--- config.mk ---
export PLATFORM = ihp-sg13g2
export DESIGN_NAME = tcp_pkt_serializer
export DESIGN_NICKNAME = d
export VERILOG_FILES = /design/src/rtl/tcp_pkt_serializer_pkg.sv /design/src/rtl/tcp_pkt_serializer_csum.sv /design/src/rtl/tcp_pkt_serializer.sv
export SDC_FILE = /design/constraint.sdc
export NUM_CORES = 1
export LEC_CHECK = 0
export BUFFER_PORTS_ARGS = -buffer_cell sg13g2_buf_4
export CORE_MARGIN = 20
export CORE_UTILIZATION = 61
export CTS_CLUSTER_DIAMETER = 150
export DETAILED_ROUTE_END_ITERATION = 6
export PLACE_DENSITY = 0.88
export RECOVER_POWER = 25
export SYNTH_ARGS = -nofsm -noshare
export SYNTH_HDL_FRONTEND = slang
export SYNTH_HIERARCHICAL = 1
export SYNTH_SLANG_ARGS = --single-unit
--- constraint.sdc ---
create_clock -name clk -period 2.6 [get_ports clk]
set_clock_uncertainty 0.1 [all_clocks]
set_input_delay 0.39 -clock clk [delete_from_list [all_inputs] [get_ports clk]]
set_output_delay 0.39 -clock clk [all_outputs]
set_load 0.01 [all_outputs]
--- src/rtl/tcp_pkt_serializer_pkg.sv ---
// Shared protocol package: Ethernet/IPv4/TCP header structs, header sizes,
// transmit serializer state encoding and an IPv4 checksum word helper.
package tcp_pkt_serializer_pkg;

  localparam int unsigned ETH_HDR_BYTES  = 14;
  localparam int unsigned IPV4_HDR_BYTES = 20;
  localparam int unsigned TCP_HDR_BYTES  = 20;
  localparam int unsigned TX_HDR_BYTES   = 54;
  localparam int unsigned IPV4_HDR_WORDS = IPV4_HDR_BYTES / 2;

  // eth_dst[0] / eth_src[0] are the first bytes on the wire
  typedef struct packed {
    logic [5:0][7:0] eth_dst;
    logic [5:0][7:0] eth_src;
    logic [15:0]     eth_type;
  } eth_hdr_struct;

  // Fields declared in wire order, so bit 159 is the first bit on the wire
  typedef struct packed {
    logic [3:0]  ip_v;
    logic [3:0]  ip_hl;
    logic [7:0]  ip_tos;
    logic [15:0] ip_len;
    logic [15:0] ip_id;
    logic [15:0] ip_off;
    logic [7:0]  ip_ttl;
    logic [7:0]  ip_p;
    logic [15:0] ip_sum;
    logic [31:0] ip_src;
    logic [31:0] ip_dst;
  } ipv4_hdr_struct;

  typedef struct packed {
    logic [15:0] th_sport;
    logic [15:0] th_dport;
    logic [31:0] th_seq;
    logic [31:0] th_ack;
    logic [3:0]  th_off;
    logic [3:0]  th_x2;
    logic [7:0]  th_flags;
    logic [15:0] th_win;
    logic [15:0] th_sum;
    logic [15:0] th_urp;
  } tcp_hdr_struct;

  typedef enum logic [1:0] {
    ST_IDLE    = 2'd0,
    ST_CSUM    = 2'd1,
    ST_HDR     = 2'd2,
    ST_PAYLOAD = 2'd3
  } tx_ser_state_e;

  // 16-bit header word k (0 = first on the wire) with the checksum field zeroed
  function automatic logic [15:0] ipv4_csum_word(input ipv4_hdr_struct h, input logic [3:0] k);
    ipv4_hdr_struct z;
    logic [159:0]   v;
    z        = h;
    z.ip_sum = '0;
    v        = z;
    v        = v >> (16 * (IPV4_HDR_WORDS - 1 - 32'(k)));
    return v[15:0];
  endfunction

endpackage

--- src/rtl/tcp_pkt_serializer_csum.sv ---
// IPv4 header checksum accumulator: clear, add one 16-bit word per cycle,
// folded and inverted ones-complement result.
// Ports: clk, rst (sync, active-high), clr, add, word[15:0] -> csum_c[15:0].
module ipv4_csum_acc (
  input  logic        clk,
  input  logic        rst,
  input  logic        clr,
  input  logic        add,
  input  logic [15:0] word,
  output logic [15:0] csum_c
);

  logic [19:0] acc;
  logic [19:0] fold1;
  logic [15:0] fold2;

  // 20 bits hold the sum of ten 16-bit words without overflow
  always_ff @(posedge clk) begin
    if (rst || clr) begin
      acc <= '0;
    end else if (add) begin
      acc <= acc + 20'(word);
    end
  end

  // Two folds always suffice: after the first the carry is at most 1
  always_comb begin
    fold1  = 20'(acc[15:0]) + 20'(acc[19:16]);
    fold2  = fold1[15:0] + 16'(fold1[19:16]);
    csum_c = ~fold2;
  end

endmodule

--- src/rtl/tcp_pkt_serializer.sv ---
// Transmit serializer: takes one Ethernet/IPv4/TCP header set, emits the
// 54 header bytes in network order on an 8-bit stream, then passes the TCP
// payload through. Optional IPv4 checksum generation via `IPV4_CSUM_GEN_EN.
// Ports: clk, rst (sync, active-high); header handshake hdr_valid/hdr_ready
// with eth_hdr/ip_hdr/tcp_hdr; payload pl_data/pl_valid/pl_ready/pl_last;
// output stream out_data/out_valid/out_ready/out_sop/out_eop; len_err pulse.
module tcp_pkt_serializer
  import tcp_pkt_serializer_pkg::*;
(
  input  logic           clk,
  input  logic           rst,
  input  logic           hdr_valid,
  output logic           hdr_ready,
  input  eth_hdr_struct  eth_hdr,
  input  ipv4_hdr_struct ip_hdr,
  input  tcp_hdr_struct  tcp_hdr,
  input  logic [7:0]     pl_data,
  input  logic           pl_valid,
  output logic           pl_ready,
  input  logic           pl_last,
  output logic [7:0]     out_data,
  output logic           out_valid,
  input  logic           out_ready,
  output logic           out_sop,
  output logic           out_eop,
  output logic           len_err
);

  localparam logic [15:0] MIN_IP_LEN = 16'(IPV4_HDR_BYTES + TCP_HDR_BYTES);
  localparam logic [5:0]  LAST_IDX   = 6'(TX_HDR_BYTES - 1);

  tx_ser_state_e  state;
  eth_hdr_struct  eth_r;
  ipv4_hdr_struct ip_r;
  tcp_hdr_struct  tcp_r;
  logic [5:0]     byte_idx;
  logic [15:0]    pl_cnt;      // payload length, then bytes still to forward
  logic           hdr_take;

  ipv4_hdr_struct ip_tx;
  logic [159:0]   ip_bits;
  logic [159:0]   tcp_bits;
  logic [7:0]     hdr_bytes [TX_HDR_BYTES];

  assign hdr_take = (state == ST_IDLE) && hdr_valid && hdr_ready;

`ifdef IPV4_CSUM_GEN_EN
  logic [3:0]  csum_idx;
  logic [15:0] csum_c;

  ipv4_csum_acc u_csum (
    .clk    (clk),
    .rst    (rst),
    .clr    (hdr_take),
    .add    (state == ST_CSUM),
    .word   (ipv4_csum_word(ip_r, csum_idx)),
    .csum_c (csum_c)
  );
`endif

  // Header byte image built from the registered structs
  always_comb begin
    ip_tx = ip_r;
`ifdef IPV4_CSUM_GEN_EN
    ip_tx.ip_sum = csum_c;
`endif
    ip_bits  = ip_tx;
    tcp_bits = tcp_r;
    for (int i = 0; i < 6; i++) begin
      hdr_bytes[i]     = eth_r.eth_dst[i];
      hdr_bytes[6 + i] = eth_r.eth_src[i];
    end
    hdr_bytes[12] = eth_r.eth_type[15:8];
    hdr_bytes[13] = eth_r.eth_type[7:0];
    for (int i = 0; i < 20; i++) begin
      hdr_bytes[14 + i] = ip_bits[159 - 8 * i -: 8];
      hdr_bytes[34 + i] = tcp_bits[159 - 8 * i -: 8];
    end
  end

  // Output stream mux: header from registers, payload passed through
  always_comb begin
    out_data  = '0;
    out_valid = 1'b0;
    out_sop   = 1'b0;
    out_eop   = 1'b0;
    pl_ready  = 1'b0;
    case (state)
      ST_HDR: begin
        out_data  = hdr_bytes[byte_idx];
        out_valid = 1'b1;
        out_sop   = (byte_idx == '0);
        out_eop   = (byte_idx == LAST_IDX) && (pl_cnt == '0);
      end
      ST_PAYLOAD: begin
        out_data  = pl_data;
        out_valid = pl_valid;
        pl_ready  = out_ready;
        out_eop   = (pl_cnt == 16'd1);
      end
      default: ;
    endcase
  end

  // Control FSM with registered hdr_ready / len_err
  always_ff @(posedge clk) begin
    if (rst) begin
      state     <= ST_IDLE;
      hdr_ready <= 1'b0;
      len_err   <= 1'b0;
      byte_idx  <= '0;
      pl_cnt    <= '0;
      eth_r     <= '0;
      ip_r      <= '0;
      tcp_r     <= '0;
`ifdef IPV4_CSUM_GEN_EN
      csum_idx  <= '0;
`endif
    end else begin
      len_err <= 1'b0;
      case (state)
        ST_IDLE: begin
          if (hdr_take) begin
            eth_r     <= eth_hdr;
            ip_r      <= ip_hdr;
            tcp_r     <= tcp_hdr;
            hdr_ready <= 1'b0;
            byte_idx  <= '0;
            if (ip_hdr.ip_len < MIN_IP_LEN) begin
              pl_cnt  <= '0;
              len_err <= 1'b1;
            end else begin
              pl_cnt  <= ip_hdr.ip_len - MIN_IP_LEN;
            end
`ifdef IPV4_CSUM_GEN_EN
            csum_idx  <= '0;
            state     <= ST_CSUM;
`else
            state     <= ST_HDR;
`endif
          end else begin
            hdr_ready <= 1'b1;
          end
        end
`ifdef IPV4_CSUM_GEN_EN
        ST_CSUM: begin
          csum_idx <= csum_idx + 4'd1;
          if (csum_idx == 4'(IPV4_HDR_WORDS - 1)) begin
            state <= ST_HDR;
          end
        end
`endif
        ST_HDR: begin
          if (out_ready) begin
            if (byte_idx == LAST_IDX) begin
              byte_idx <= '0;
              if (pl_cnt == '0) begin
                state     <= ST_IDLE;
                hdr_ready <= 1'b1;
              end else begin
                state     <= ST_PAYLOAD;
              end
            end else begin
              byte_idx <= byte_idx + 6'd1;
            end
          end
        end
        ST_PAYLOAD: begin
          if (pl_valid && out_ready) begin
            pl_cnt <= pl_cnt - 16'd1;
            // Source's last marker must coincide with the final counted byte
            if (pl_last != (pl_cnt == 16'd1)) begin
              len_err <= 1'b1;
            end
            if (pl_cnt == 16'd1) begin
              state     <= ST_IDLE;
              hdr_ready <= 1'b1;
            end
          end
        end
        default: state <= ST_IDLE;
      endcase
    end
  end

endmodule

==> results of run 1 <==
[Yosys cell counts (2+ instances only)]
| master | n | area, sq um |
|---|---|---|
| nor4_2 | 3 | 65.3 |
| and2_1 | 9 | 81.6 |
| xnor2_1 | 9 | 131 |
| a221oi_1 | 28 | 406 |
| buf_16 | 4 | 181 |
| xor2_1 | 5 | 72.6 |
| mux4_1 | 109 | 4150 |
| nand2_1 | 893 | 6480 |
| nor2b_1 | 9 | 81.6 |
| inv_1 | 14 | 76.2 |
| or4_1 | 2 | 29.0 |
| buf_2 | 39 | 354 |
| buf_1 | 172 | 1250 |
| and3_1 | 3 | 38.1 |
| a22oi_1 | 14 | 152 |
| dfrbpq_1 | 458 | 22400 |
| nor4_1 | 9 | 98.0 |
| mux2_1 | 33 | 599 |
| nor3_1 | 21 | 191 |
| or3_1 | 3 | 38.1 |
| a21o_1 | 11 | 140 |
| a21oi_1 | 449 | 4070 |
| and4_1 | 3 | 43.5 |
| o21ai_1 | 35 | 318 |
| nand2b_1 | 17 | 154 |
| nand3b_1 | 2 | 25.4 |
| nor2_1 | 51 | 370 |
| nand4_1 | 4 | 43.5 |
| buf_4 | 11 | 160 |
| nand3_1 | 8 | 72.6 |
| buf_8 | 7 | 165 |
| or2_1 | 3 | 27.2 |
[stage by stage]
step | hold slack [ns] | power, mW | worst slack [ns] | setup TNS (ns) | area [sq um]
floorplan | 0.173 | 11.1 | 0.755 | 0 | 45900
global placement | 0.184 | 11.8 | 0.387 | 0 | 52800
detailed placement | 0.190 | 11.8 | 0.358 | 0 | 52800
CTS | 0.0147 | 18.6 | 0.0170 | 0 | 56600
global route | 0.0161 | 19.0 | -0.0272 | -0.0564 | 56600
finish | 0.0599 | 18.7 | 0.0557 | 0 | 56600
[final timing paths]
kind	startpoint	end	slack (ns)	cells past startpoint
worst max register to register	state[1]$_SDFFE_PP0P_	hdr_bytes[248]$_SDFFE_PP0P_	0.32	10
worst min-delay path	ip_hdr[72]	hdr_bytes[232]$_SDFFE_PP0P_	0.06	3
worst max-delay path	byte_idx[2]$_SDFFE_PP0P_	out_data[6]	0.06	9
worst min register to register	hdr_bytes[304]$_SDFFE_PP0P_	hdr_bytes[304]$_SDFFE_PP0P_	0.20	2
[what timing repair did]
| item | in CTS | in global routing |
|---|---|---|
| resized for setup | 4 | 13 |
| setup endpoints to repair | 9 | 7 |
| hold endpoints to repair | 0 | 0 |
| pin swaps | 0 | 3 |
| setup buffers | 3 | 0 |
[cell families (layout without fill, tap and decap cells)]
group,count (synthesis),count (layout),synth area share
AO/OA/AOI/OAI,538,538,0.120
XOR/XNOR,14,14,0.00478
flip-flops,458,458,0.527
AND/OR/NAND/NOR,1040,1040,0.184
buffers and inverters,247,877,0.0513
other,1,458,0.000171
multiplexers,143,143,0.112
[power by group]
part / switching (mW) / internal, mW / total, mW
Combinational: 0.884 / 0.765 / 1.65
Clock: 2.27 / 4.55 / 6.82
Sequential: 0.200 / 10.0 / 10.2
Total: 3.35 / 15.3 / 18.7
[sequential cells by signal, summed over array words and instances, names as in the netlist]
signal and count:
hdr_bytes 320, len_err 1, byte_idx 6, state 2
hdr_ready 1, pl_cnt 16, eth_r 112
[routing by layer]
layer	track usage	wire, um
Metal4	0.0319	15500
Metal5	0.00114	525
Metal2	0.426	59000
Metal3	0.255	53200
[final cells by class]
cell class / count / share of cell area
Multi-Input combinational cell: 1735 / 0.317
Inverter: 14 / 0.00138
Sequential cell: 458 / 0.396
Timing Repair Buffer: 781 / 0.162
Clock buffer: 82 / 0.0653
Tie cell: 458 / 0.0587
[worst min-delay path: cells and delay by family]
kind	cells	cell delay (ns)
AOI/OAI and AO/OA	1	0.05
buffers and inverters	1	0.06
and+or+nand+nor	1	0.03
==> impl_metrics.yaml, run 1 <==
outcome:
  status: "finished with violations"
  violations: "fanout limit"
sta:
  drv_fanout: 1
  fin_crit_ns: 2.54
  slew_viol_final: 0
  fmax_mhz: 393
  fin_crit_sh: 0.979
  max_slew_margin: 0.844
  worst_slew_pin_slew_ns: 0.391
  hold_violations: 0
  setup_viol: 0
global_routing:
  antenna_found_initial: 0
  grt_pass1_wl_mm: 183
  grt_max_degree: 17
  overflow: 0
  grt_pass1_vias: 22700
  grt_usage: 0.173
clock_network:
  clk_latency_ns: 0.40
  cts_inserted_buffers: 75
  clockBufferDepth: 3
  h-tree-depth: 4
  postCtsHoldBufs: 0
  cts_tree: "done"
  clk_pin_slew_ns: 0.02
  clkSinkCount: 458
  clock-root-buffer: "buf_8"
drt:
  vias: 23300
  drc: 0
  drt-total-wl_mm: 128
  first_iter_violations: 2279
  via_per_inst: 6.60
  first_pass_iters: 5
  wl_per_cell_um: 36.4
  ant_nets: 0
setup_path:
  worst_path_max_delay_cell: "mux4_1"
  cp_num_buf_inv: 4
  required_ns: 2.11
  criticalPathCategory: "reg2out"
  crit_chain: "buf_1, buf_2, buf_1, mux4_1, mux4_1, and2_1, a221oi_1, o21ai_1, buf_4"
  cp-start-kind: "register"
  end_kind: "output port"
  crit_fanout: 8
  critPathTopFamily: "multiplexers"
  worst_path_largest_cell_delay_ns: 0.27
  arrival_ns: 2.05
layout:
  most-common-layout-cells: "nand2_1 (893), buf_4 (463), tiehi (458)"
  num-fill-cells: 2233
  final_common_cell: "nand2_1"
  syn_to_final_growth_pct: 33.1
  final_core_utilization: 0.824
  multi_input_area_sq_um: 17900
  seq_area_sq_um: 22400
  final_cells: 3528
  diodes: 0
  drive_above_1_share: 0.165
  nNetsFinal: 3969
yosys:
  ys_warn_count: 3
  synth_seq_cells: 458
  yosysUniqueCellTypes: 35
  yosysSeqAreaShare: 0.527
  synth_ff_type: "dfrbpq_1"
  syn_area_sq_um: 42500
  syn_area_per_cell_sq_um: 17.4
  netlist_instances: 2441
power_and_ir_drop:
  leakagePower_nw: 1240
  peakVddDrop_uv: 4840
  pwr_density_cell_nw_per_um2: 330
die:
  fp.coreArea_sq_um: 68700
  die_w_um: 304
  dieArea_sq_um: 92500
  row_count: 69
  taps: 0
  initial_utilization: 0.619
  ios: 460
  fp.dieH_um: 304
place:
  dp.cells: 3443
  dp_hpwl_mm: 96.6
  port_buffers: 459
  place.gp.congestion: 0.618
flow_run:
  max_cap_viol_count: 0
min_path:
  hp-class: "in2reg"
(Power assumes the default switching activity.)
==> run 2, diff against run 1 <==
HOLD_SLACK_MARGIN = 0.06   (was default)
==> run 2 against run 1 <==
Effect of this change:
- the flow finishes with violations (fanout limit, setup timing)
- setup slack worse by 0.16 ns
- sequential power hardly changed
- non-clock buffer count grew 259
- wire length grew 29%
==> impl_metrics.yaml, run 2 (synthesized netlist as in run 1, its figures left out) <==
outcome:
  status: "finished with violations"
  violations: "fanout limit, setup timing"
clock_network:
  clockBufferDepth: 3
  clkSinkCount: 458
  clk_pin_slew_ns: 0.03
  cts_inserted_buffers: 75
  clk_latency_ns: 0.40
  h-tree-depth: 4
  clock-root-buffer: "buf_8"
  cts_tree: "done"
layout:
  drive_above_1_share: 0.154
  diodes: 0
  final_core_utilization: 0.885
  syn_to_final_growth_pct: 43.0
  final_common_cell: "nand2_1"
  largest_register_ffs: 320
  final_area_sq_um: 60900
  nNetsFinal: 4228
  final_cells: 3787
  most-common-layout-cells: "nand2_1 (893), buf_4 (461), tiehi (458)"
power_and_ir_drop:
  seq_power_share: 0.529
  intPower_mw: 15.6
  power_mw: 19.4
  leakagePower_nw: 1120
  p_clk_frac: 0.365
  p_sw_frac: 0.197
  pwr_density_cell_nw_per_um2: 318
  p_sw_mw: 3.82
  combPwrFrac: 0.106
  peakVddDrop_uv: 10500
global_routing:
  grt_pass1_vias: 25000
  antenna_found_initial: 0
  grt_usage: 0.213
  grt_pass1_wl_mm: 220
  grt_max_degree: 17
  overflow: 0
drt:
  via_per_inst: 7.26
  drt-total-wl_mm: 166
  drc: 0
  wl_per_cell_um: 43.7
  ant_nets: 0
  first_iter_violations: 3927
  first_pass_iters: 5
  vias: 27500
die:
  row_count: 69
  fp.dieH_um: 304
  taps: 0
  die_w_um: 304
  ios: 460
  dieArea_sq_um: 92500
  initial_utilization: 0.619
  fp.coreArea_sq_um: 68700
sta:
  hold_ws_ns: 0.0854
  fin_crit_sh: 1.04
  hold_violations: 0
  drv_fanout: 1
  slew_viol_final: 0
  fmax_mhz: 370
  fin_ws_ns: -0.105
  fin_crit_ns: 2.71
  max_slew_margin: 0.807
  setup_viol: 3
  worst_slew_pin_slew_ns: 0.485
  rsz0062_at_grt: "true"
  tns_ns: -0.123
setup_path:
  r2r_cells: 10
  worst_path_largest_cell_delay_ns: 0.27
  criticalPathCategory: "reg2out"
  cp-start-kind: "register"
  crit_start: "byte_idx[2]$_SDFFE_PP0P_"
  path_common_cell: "nor2_1"
  crit_fanout: 8
  end_kind: "output port"
  worst_path_max_delay_cell: "dfrbpq_2"
  required_ns: 2.11
  arrival_ns: 2.22
  crit_chain: "buf_1, nand2b_1, nor2_1, a221oi_1, nor2_1, nand4_1, o21ai_1, buf_4"
  r2r_start: "state[1]$_SDFFE_PP0P_"
place:
  dp.cells: 3443
  place.gp.congestion: 0.618
  dp_hpwl_mm: 96.6
  port_buffers: 459
  placed_area_sq_um: 52800
  place_ws_ns: 0.358
min_path:
  hp-start: "ip_hdr[43]"
  hp-class: "in2reg"
  worstHoldPathCells: 3
flow_run:
  max_cap_viol_count: 0
## run 2: cell types whose count changed in the layout (fill, tap and decap cells not counted), sizes merged
| cell | before | now |
|---|---|---|
| dlygate4sd3 | 0 | 260 |
| buf | 861 | 860 |
## run 2: routing by layer
layer,up-vias,part of all wire,GRT usage,routed length [um]
Metal2,13200,0.43,0.532,71400
Metal1,11000,-,-,-
Metal5,-,0.0064,0.000846,1060
Metal4,143,0.19,0.0710,31400
Metal3,3154,0.37,0.283,61700
## run 2: final cells by class
| class | instances | area [sq um] |
|---|---|---|
| repair buffers | 1040 | 13400 |
| clock buffers | 82 | 3700 |
| inverters | 14 | 78.0 |
| flip-flops and latches | 458 | 22400 |
| multi-input cells | 1735 | 17900 |
| fillers | 1676 | 7870 |
| tie cells | 458 | 3320 |
## run 2: final timing paths
check | end | slack (ns)
hold reg to reg | hdr_bytes[210]$_SDFFE_PP0P_ | 0.20
setup reg to reg | hdr_bytes[248]$_SDFFE_PP0P_ | 0.18
setup / recovery | out_data[3] | -0.11
hold / removal | hdr_bytes[203]$_SDFFE_PP0P_ | 0.09
## run 2: repair_timing
item	CTS	global route
hold endpoints to repair	257	3
setup buffers	3	0
pin swaps	0	2
gates resized for setup	4	13
hold buffers	257	3
endpoints found under the setup margin	9	7
## run 2: critical path, delay by kind of cell (launching register included)
family | cells | cell delay (ns)
AO/OA/AOI/OAI | 2 | 0.41
AND/OR/NAND/NOR | 4 | 0.74
flip-flops | 1 | 0.27
buffers and inverters | 2 | 0.39
## run 2: power by group through the flow
stage	registers, mW	clock network (mW)	logic, mW
2_1_floorplan	10.2	0	0.890
3_3_place_gp	10.3	0	1.48
5_1_grt	10.3	7.20	2.13
4_1_cts	10.2	6.77	1.83
3_5_place_dp	10.3	0	1.53
6_report	10.3	7.07	2.04
==> run 3, diff against run 2 <==
ABC_AREA = 1   (was default)
SKIP_LAST_GASP = 1   (was default)
==> run 3 against run 2 <==
Effect of this change:
- register-to-register slack worse by 0.02 ns
- clock power is 1% lower
- critical path depth is 3 higher
- combinational power grew to 2.6 times the previous value
- setup slack better by 0.11 ns
- largest power group unchanged
- the run ends with fanout limit unresolved
- critical path type unchanged
- total power is 29% higher
==> impl_metrics.yaml, run 3 <==
sta:
  hold_violations: 0
  drv_fanout: 1
  worst_slew_pin_slew_ns: 0.499
  slew_viol_final: 0
  fin_crit_ns: 2.59
  rsz0062_at_grt: "true"
  fin_crit_sh: 0.997
  fmax_mhz: 386
  max_slew_margin: 0.801
  setup_viol: 0
drt:
  ant_nets: 0
  vias: 28800
  drc: 0
  via_per_inst: 6.84
  wl_per_cell_um: 36.3
  first_iter_violations: 3555
  first_pass_iters: 5
  drt-total-wl_mm: 153
layout:
  multi_input_area_sq_um: 15300
  final_core_utilization: 0.886
  final_common_cell: "a21oi_1"
  most-common-layout-cells: "a21oi_1 (625), o21ai_1 (579), buf_4 (472)"
  largest_register_ffs: 320
  syn_to_final_growth_pct: 43.2
  drive_above_1_share: 0.153
  seq_area_sq_um: 22400
  num-fill-cells: 1889
  diodes: 0
  nNetsFinal: 4651
  final_cells: 4210
die:
  initial_utilization: 0.619
  ios: 460
  die_w_um: 304
  fp.coreArea_sq_um: 68700
  taps: 0
  dieArea_sq_um: 92400
  fp.dieH_um: 304
  row_count: 69
clock_network:
  clk_latency_ns: 0.40
  clockBufferDepth: 3
  h-tree-depth: 4
  cts_inserted_buffers: 75
  clock-root-buffer: "buf_8"
  cts_tree: "done"
  clk_pin_slew_ns: 0.03
  clkSinkCount: 458
yosys:
  synth-xor-area-share: 0.00478
  yosysUniqueCellTypes: 32
  synthMostInstantiatedCell: "a21oi_1"
  syn_area_per_cell_sq_um: 14.8
  yosys.area.top_type_share: 0.528
  netlist_instances: 2867
  yosysTopAreaCell: "dfrbpq_1"
  yosys.area_share.simple: 0.0724
  synth_compound_area_frac: 0.282
  yosysSeqAreaShare: 0.528
  synthMuxAreaShare: 0
  synth.area.top_cells: "dfrbpq_1 (53%), a21oi_1 (13%), o21ai_1 (12%)"
  synth_commonest_cells: "a21oi_1 (628), o21ai_1 (579), inv_1 (468)"
  ys_warn_count: 3
  synth_comb_area_leader: "compound AO/OA/AOI/OAI gates"
  syn_area_sq_um: 42500
  synth_seq_cells: 458
  synth_ff_type: "dfrbpq_1"
global_routing:
  overflow: 0
  grt_max_degree: 17
  grt_usage: 0.202
  grt_pass1_vias: 26400
  grt_pass1_wl_mm: 213
  antenna_found_initial: 0
setup_path:
  crit_fanout: 7
  arrival_ns: 2.10
  required_ns: 2.11
  r2r_cells: 10
  r2r_end: "hdr_bytes[270]$_SDFFE_PP0P_"
  cp-start-kind: "register"
  end_kind: "output port"
  r2r_setup_slack_ns: 0.16
  criticalPathCategory: "reg2out"
  r2r_start: "state[0]$_SDFFE_PP0P_"
  crit_start: "byte_idx[0]$_SDFFE_PP0P_"
place:
  dp.cells: 3882
  dp_hpwl_mm: 97.4
  port_buffers: 459
  place.gp.congestion: 0.603
min_path:
  hp-class: "in2reg"
  hp-start: "ip_hdr[34]"
  worstHoldPathCells: 3
  holdPathEnd: "hdr_bytes[194]$_SDFFE_PP0P_"
power_and_ir_drop:
  peakVddDrop_uv: 10400
  pwr_density_cell_nw_per_um2: 410
  leakagePower_nw: 1120
outcome:
  status: "finished with violations"
  violations: "fanout limit"
flow_run:
  max_cap_viol_count: 0
[run 3: changes by cell type after synthesis, sizes merged, moves of 34 or more]
cell | before | now
o21ai | 35 | 579
a21oi | 450 | 630
inv | 14 | 473
nand3 | 8 | 116
mux4 | 109 | 0
mux2 | 34 | 0
a22oi | 14 | 71
nand2 | 893 | 156
[run 3: worst max-delay path, cell delays in order (launching register included)]
cell      delay, ns
dfrbpq_2       0.27
buf_8          0.12
buf_8          0.08
buf_8          0.08
a21oi_1        0.13
o21ai_1        0.14
nand3_1        0.13
nand3_1        0.25
nand3_1        0.15
nand3_1        0.15
nand2_1        0.08
buf_4          0.10
[run 3: kinds of logic after synthesis]
kind of cell,Yosys count
AO/OA/AOI/OAI,1298
XOR/XNOR,14
buffers and inverters,724
flip-flops,458
other,1
AND/OR/NAND/NOR,372
[run 3: power by group]
part | internal, mW | switching (mW)
logic | 1.95 | 3.33
clock network | 4.56 | 2.44
registers | 11.9 | 0.774
total | 18.4 | 6.55
[run 3: metal layers]
| layer | global-route usage | routed length (um) |
|---|---|---|
| Metal2 | 0.523 | 70700 |
| Metal3 | 0.264 | 56000 |
| Metal4 | 0.0526 | 25400 |
| Metal5 | 0.000258 | 630 |
[run 3: worst max-delay path by stage]
| stage | to | slack (ns) | depth (start not counted) |
|---|---|---|---|
| 6_report | out_data[1] | 0.007 | 11 |
| 5_1_grt | out_data[1] | -0.20 | 11 |
| 4_1_cts | out_data[3] | -0.03 | 10 |
| 3_5_place_dp | out_data[3] | 0.28 | 12 |
| 3_3_place_gp | out_data[3] | 0.34 | 12 |
| 2_1_floorplan | out_data[2] | 1.02 | 10 |
[run 3: final cells by class]
type	count	area share
clock buffers	82	0.0607
inverters	473	0.0429
multi-input cells	1684	0.252
flip-flops and latches	458	0.369
tie cells	458	0.0546
repair buffers	1055	0.222
[run 3: timing repair]
item | 4_1_cts | 5_1_grt
pin swaps | 5 | 23
hold buffers | 224 | 12
setup buffers | 4 | 6
endpoints found under the setup margin | 8 | 9
hold endpoints to repair | 228 | 12
resized for setup | 12 | 95
[run 3: through the flow]
stage | hold slack, ns | setup WS (ns) | TNS (ns) | power [mW] | instance area, sq um
6_report | 0.0893 | 0.00666 | 0 | 24.9 | 60900
5_1_grt | 0.0515 | -0.195 | -0.408 | 25.5 | 60900
4_1_cts | 0.0601 | -0.0346 | -0.0346 | 24.0 | 60300
3_5_place_dp | 0.182 | 0.283 | 0 | 17.0 | 52900
3_3_place_gp | 0.179 | 0.345 | 0 | 16.7 | 52900
2_1_floorplan | 0.167 | 1.02 | 0 | 15.3 | 45800
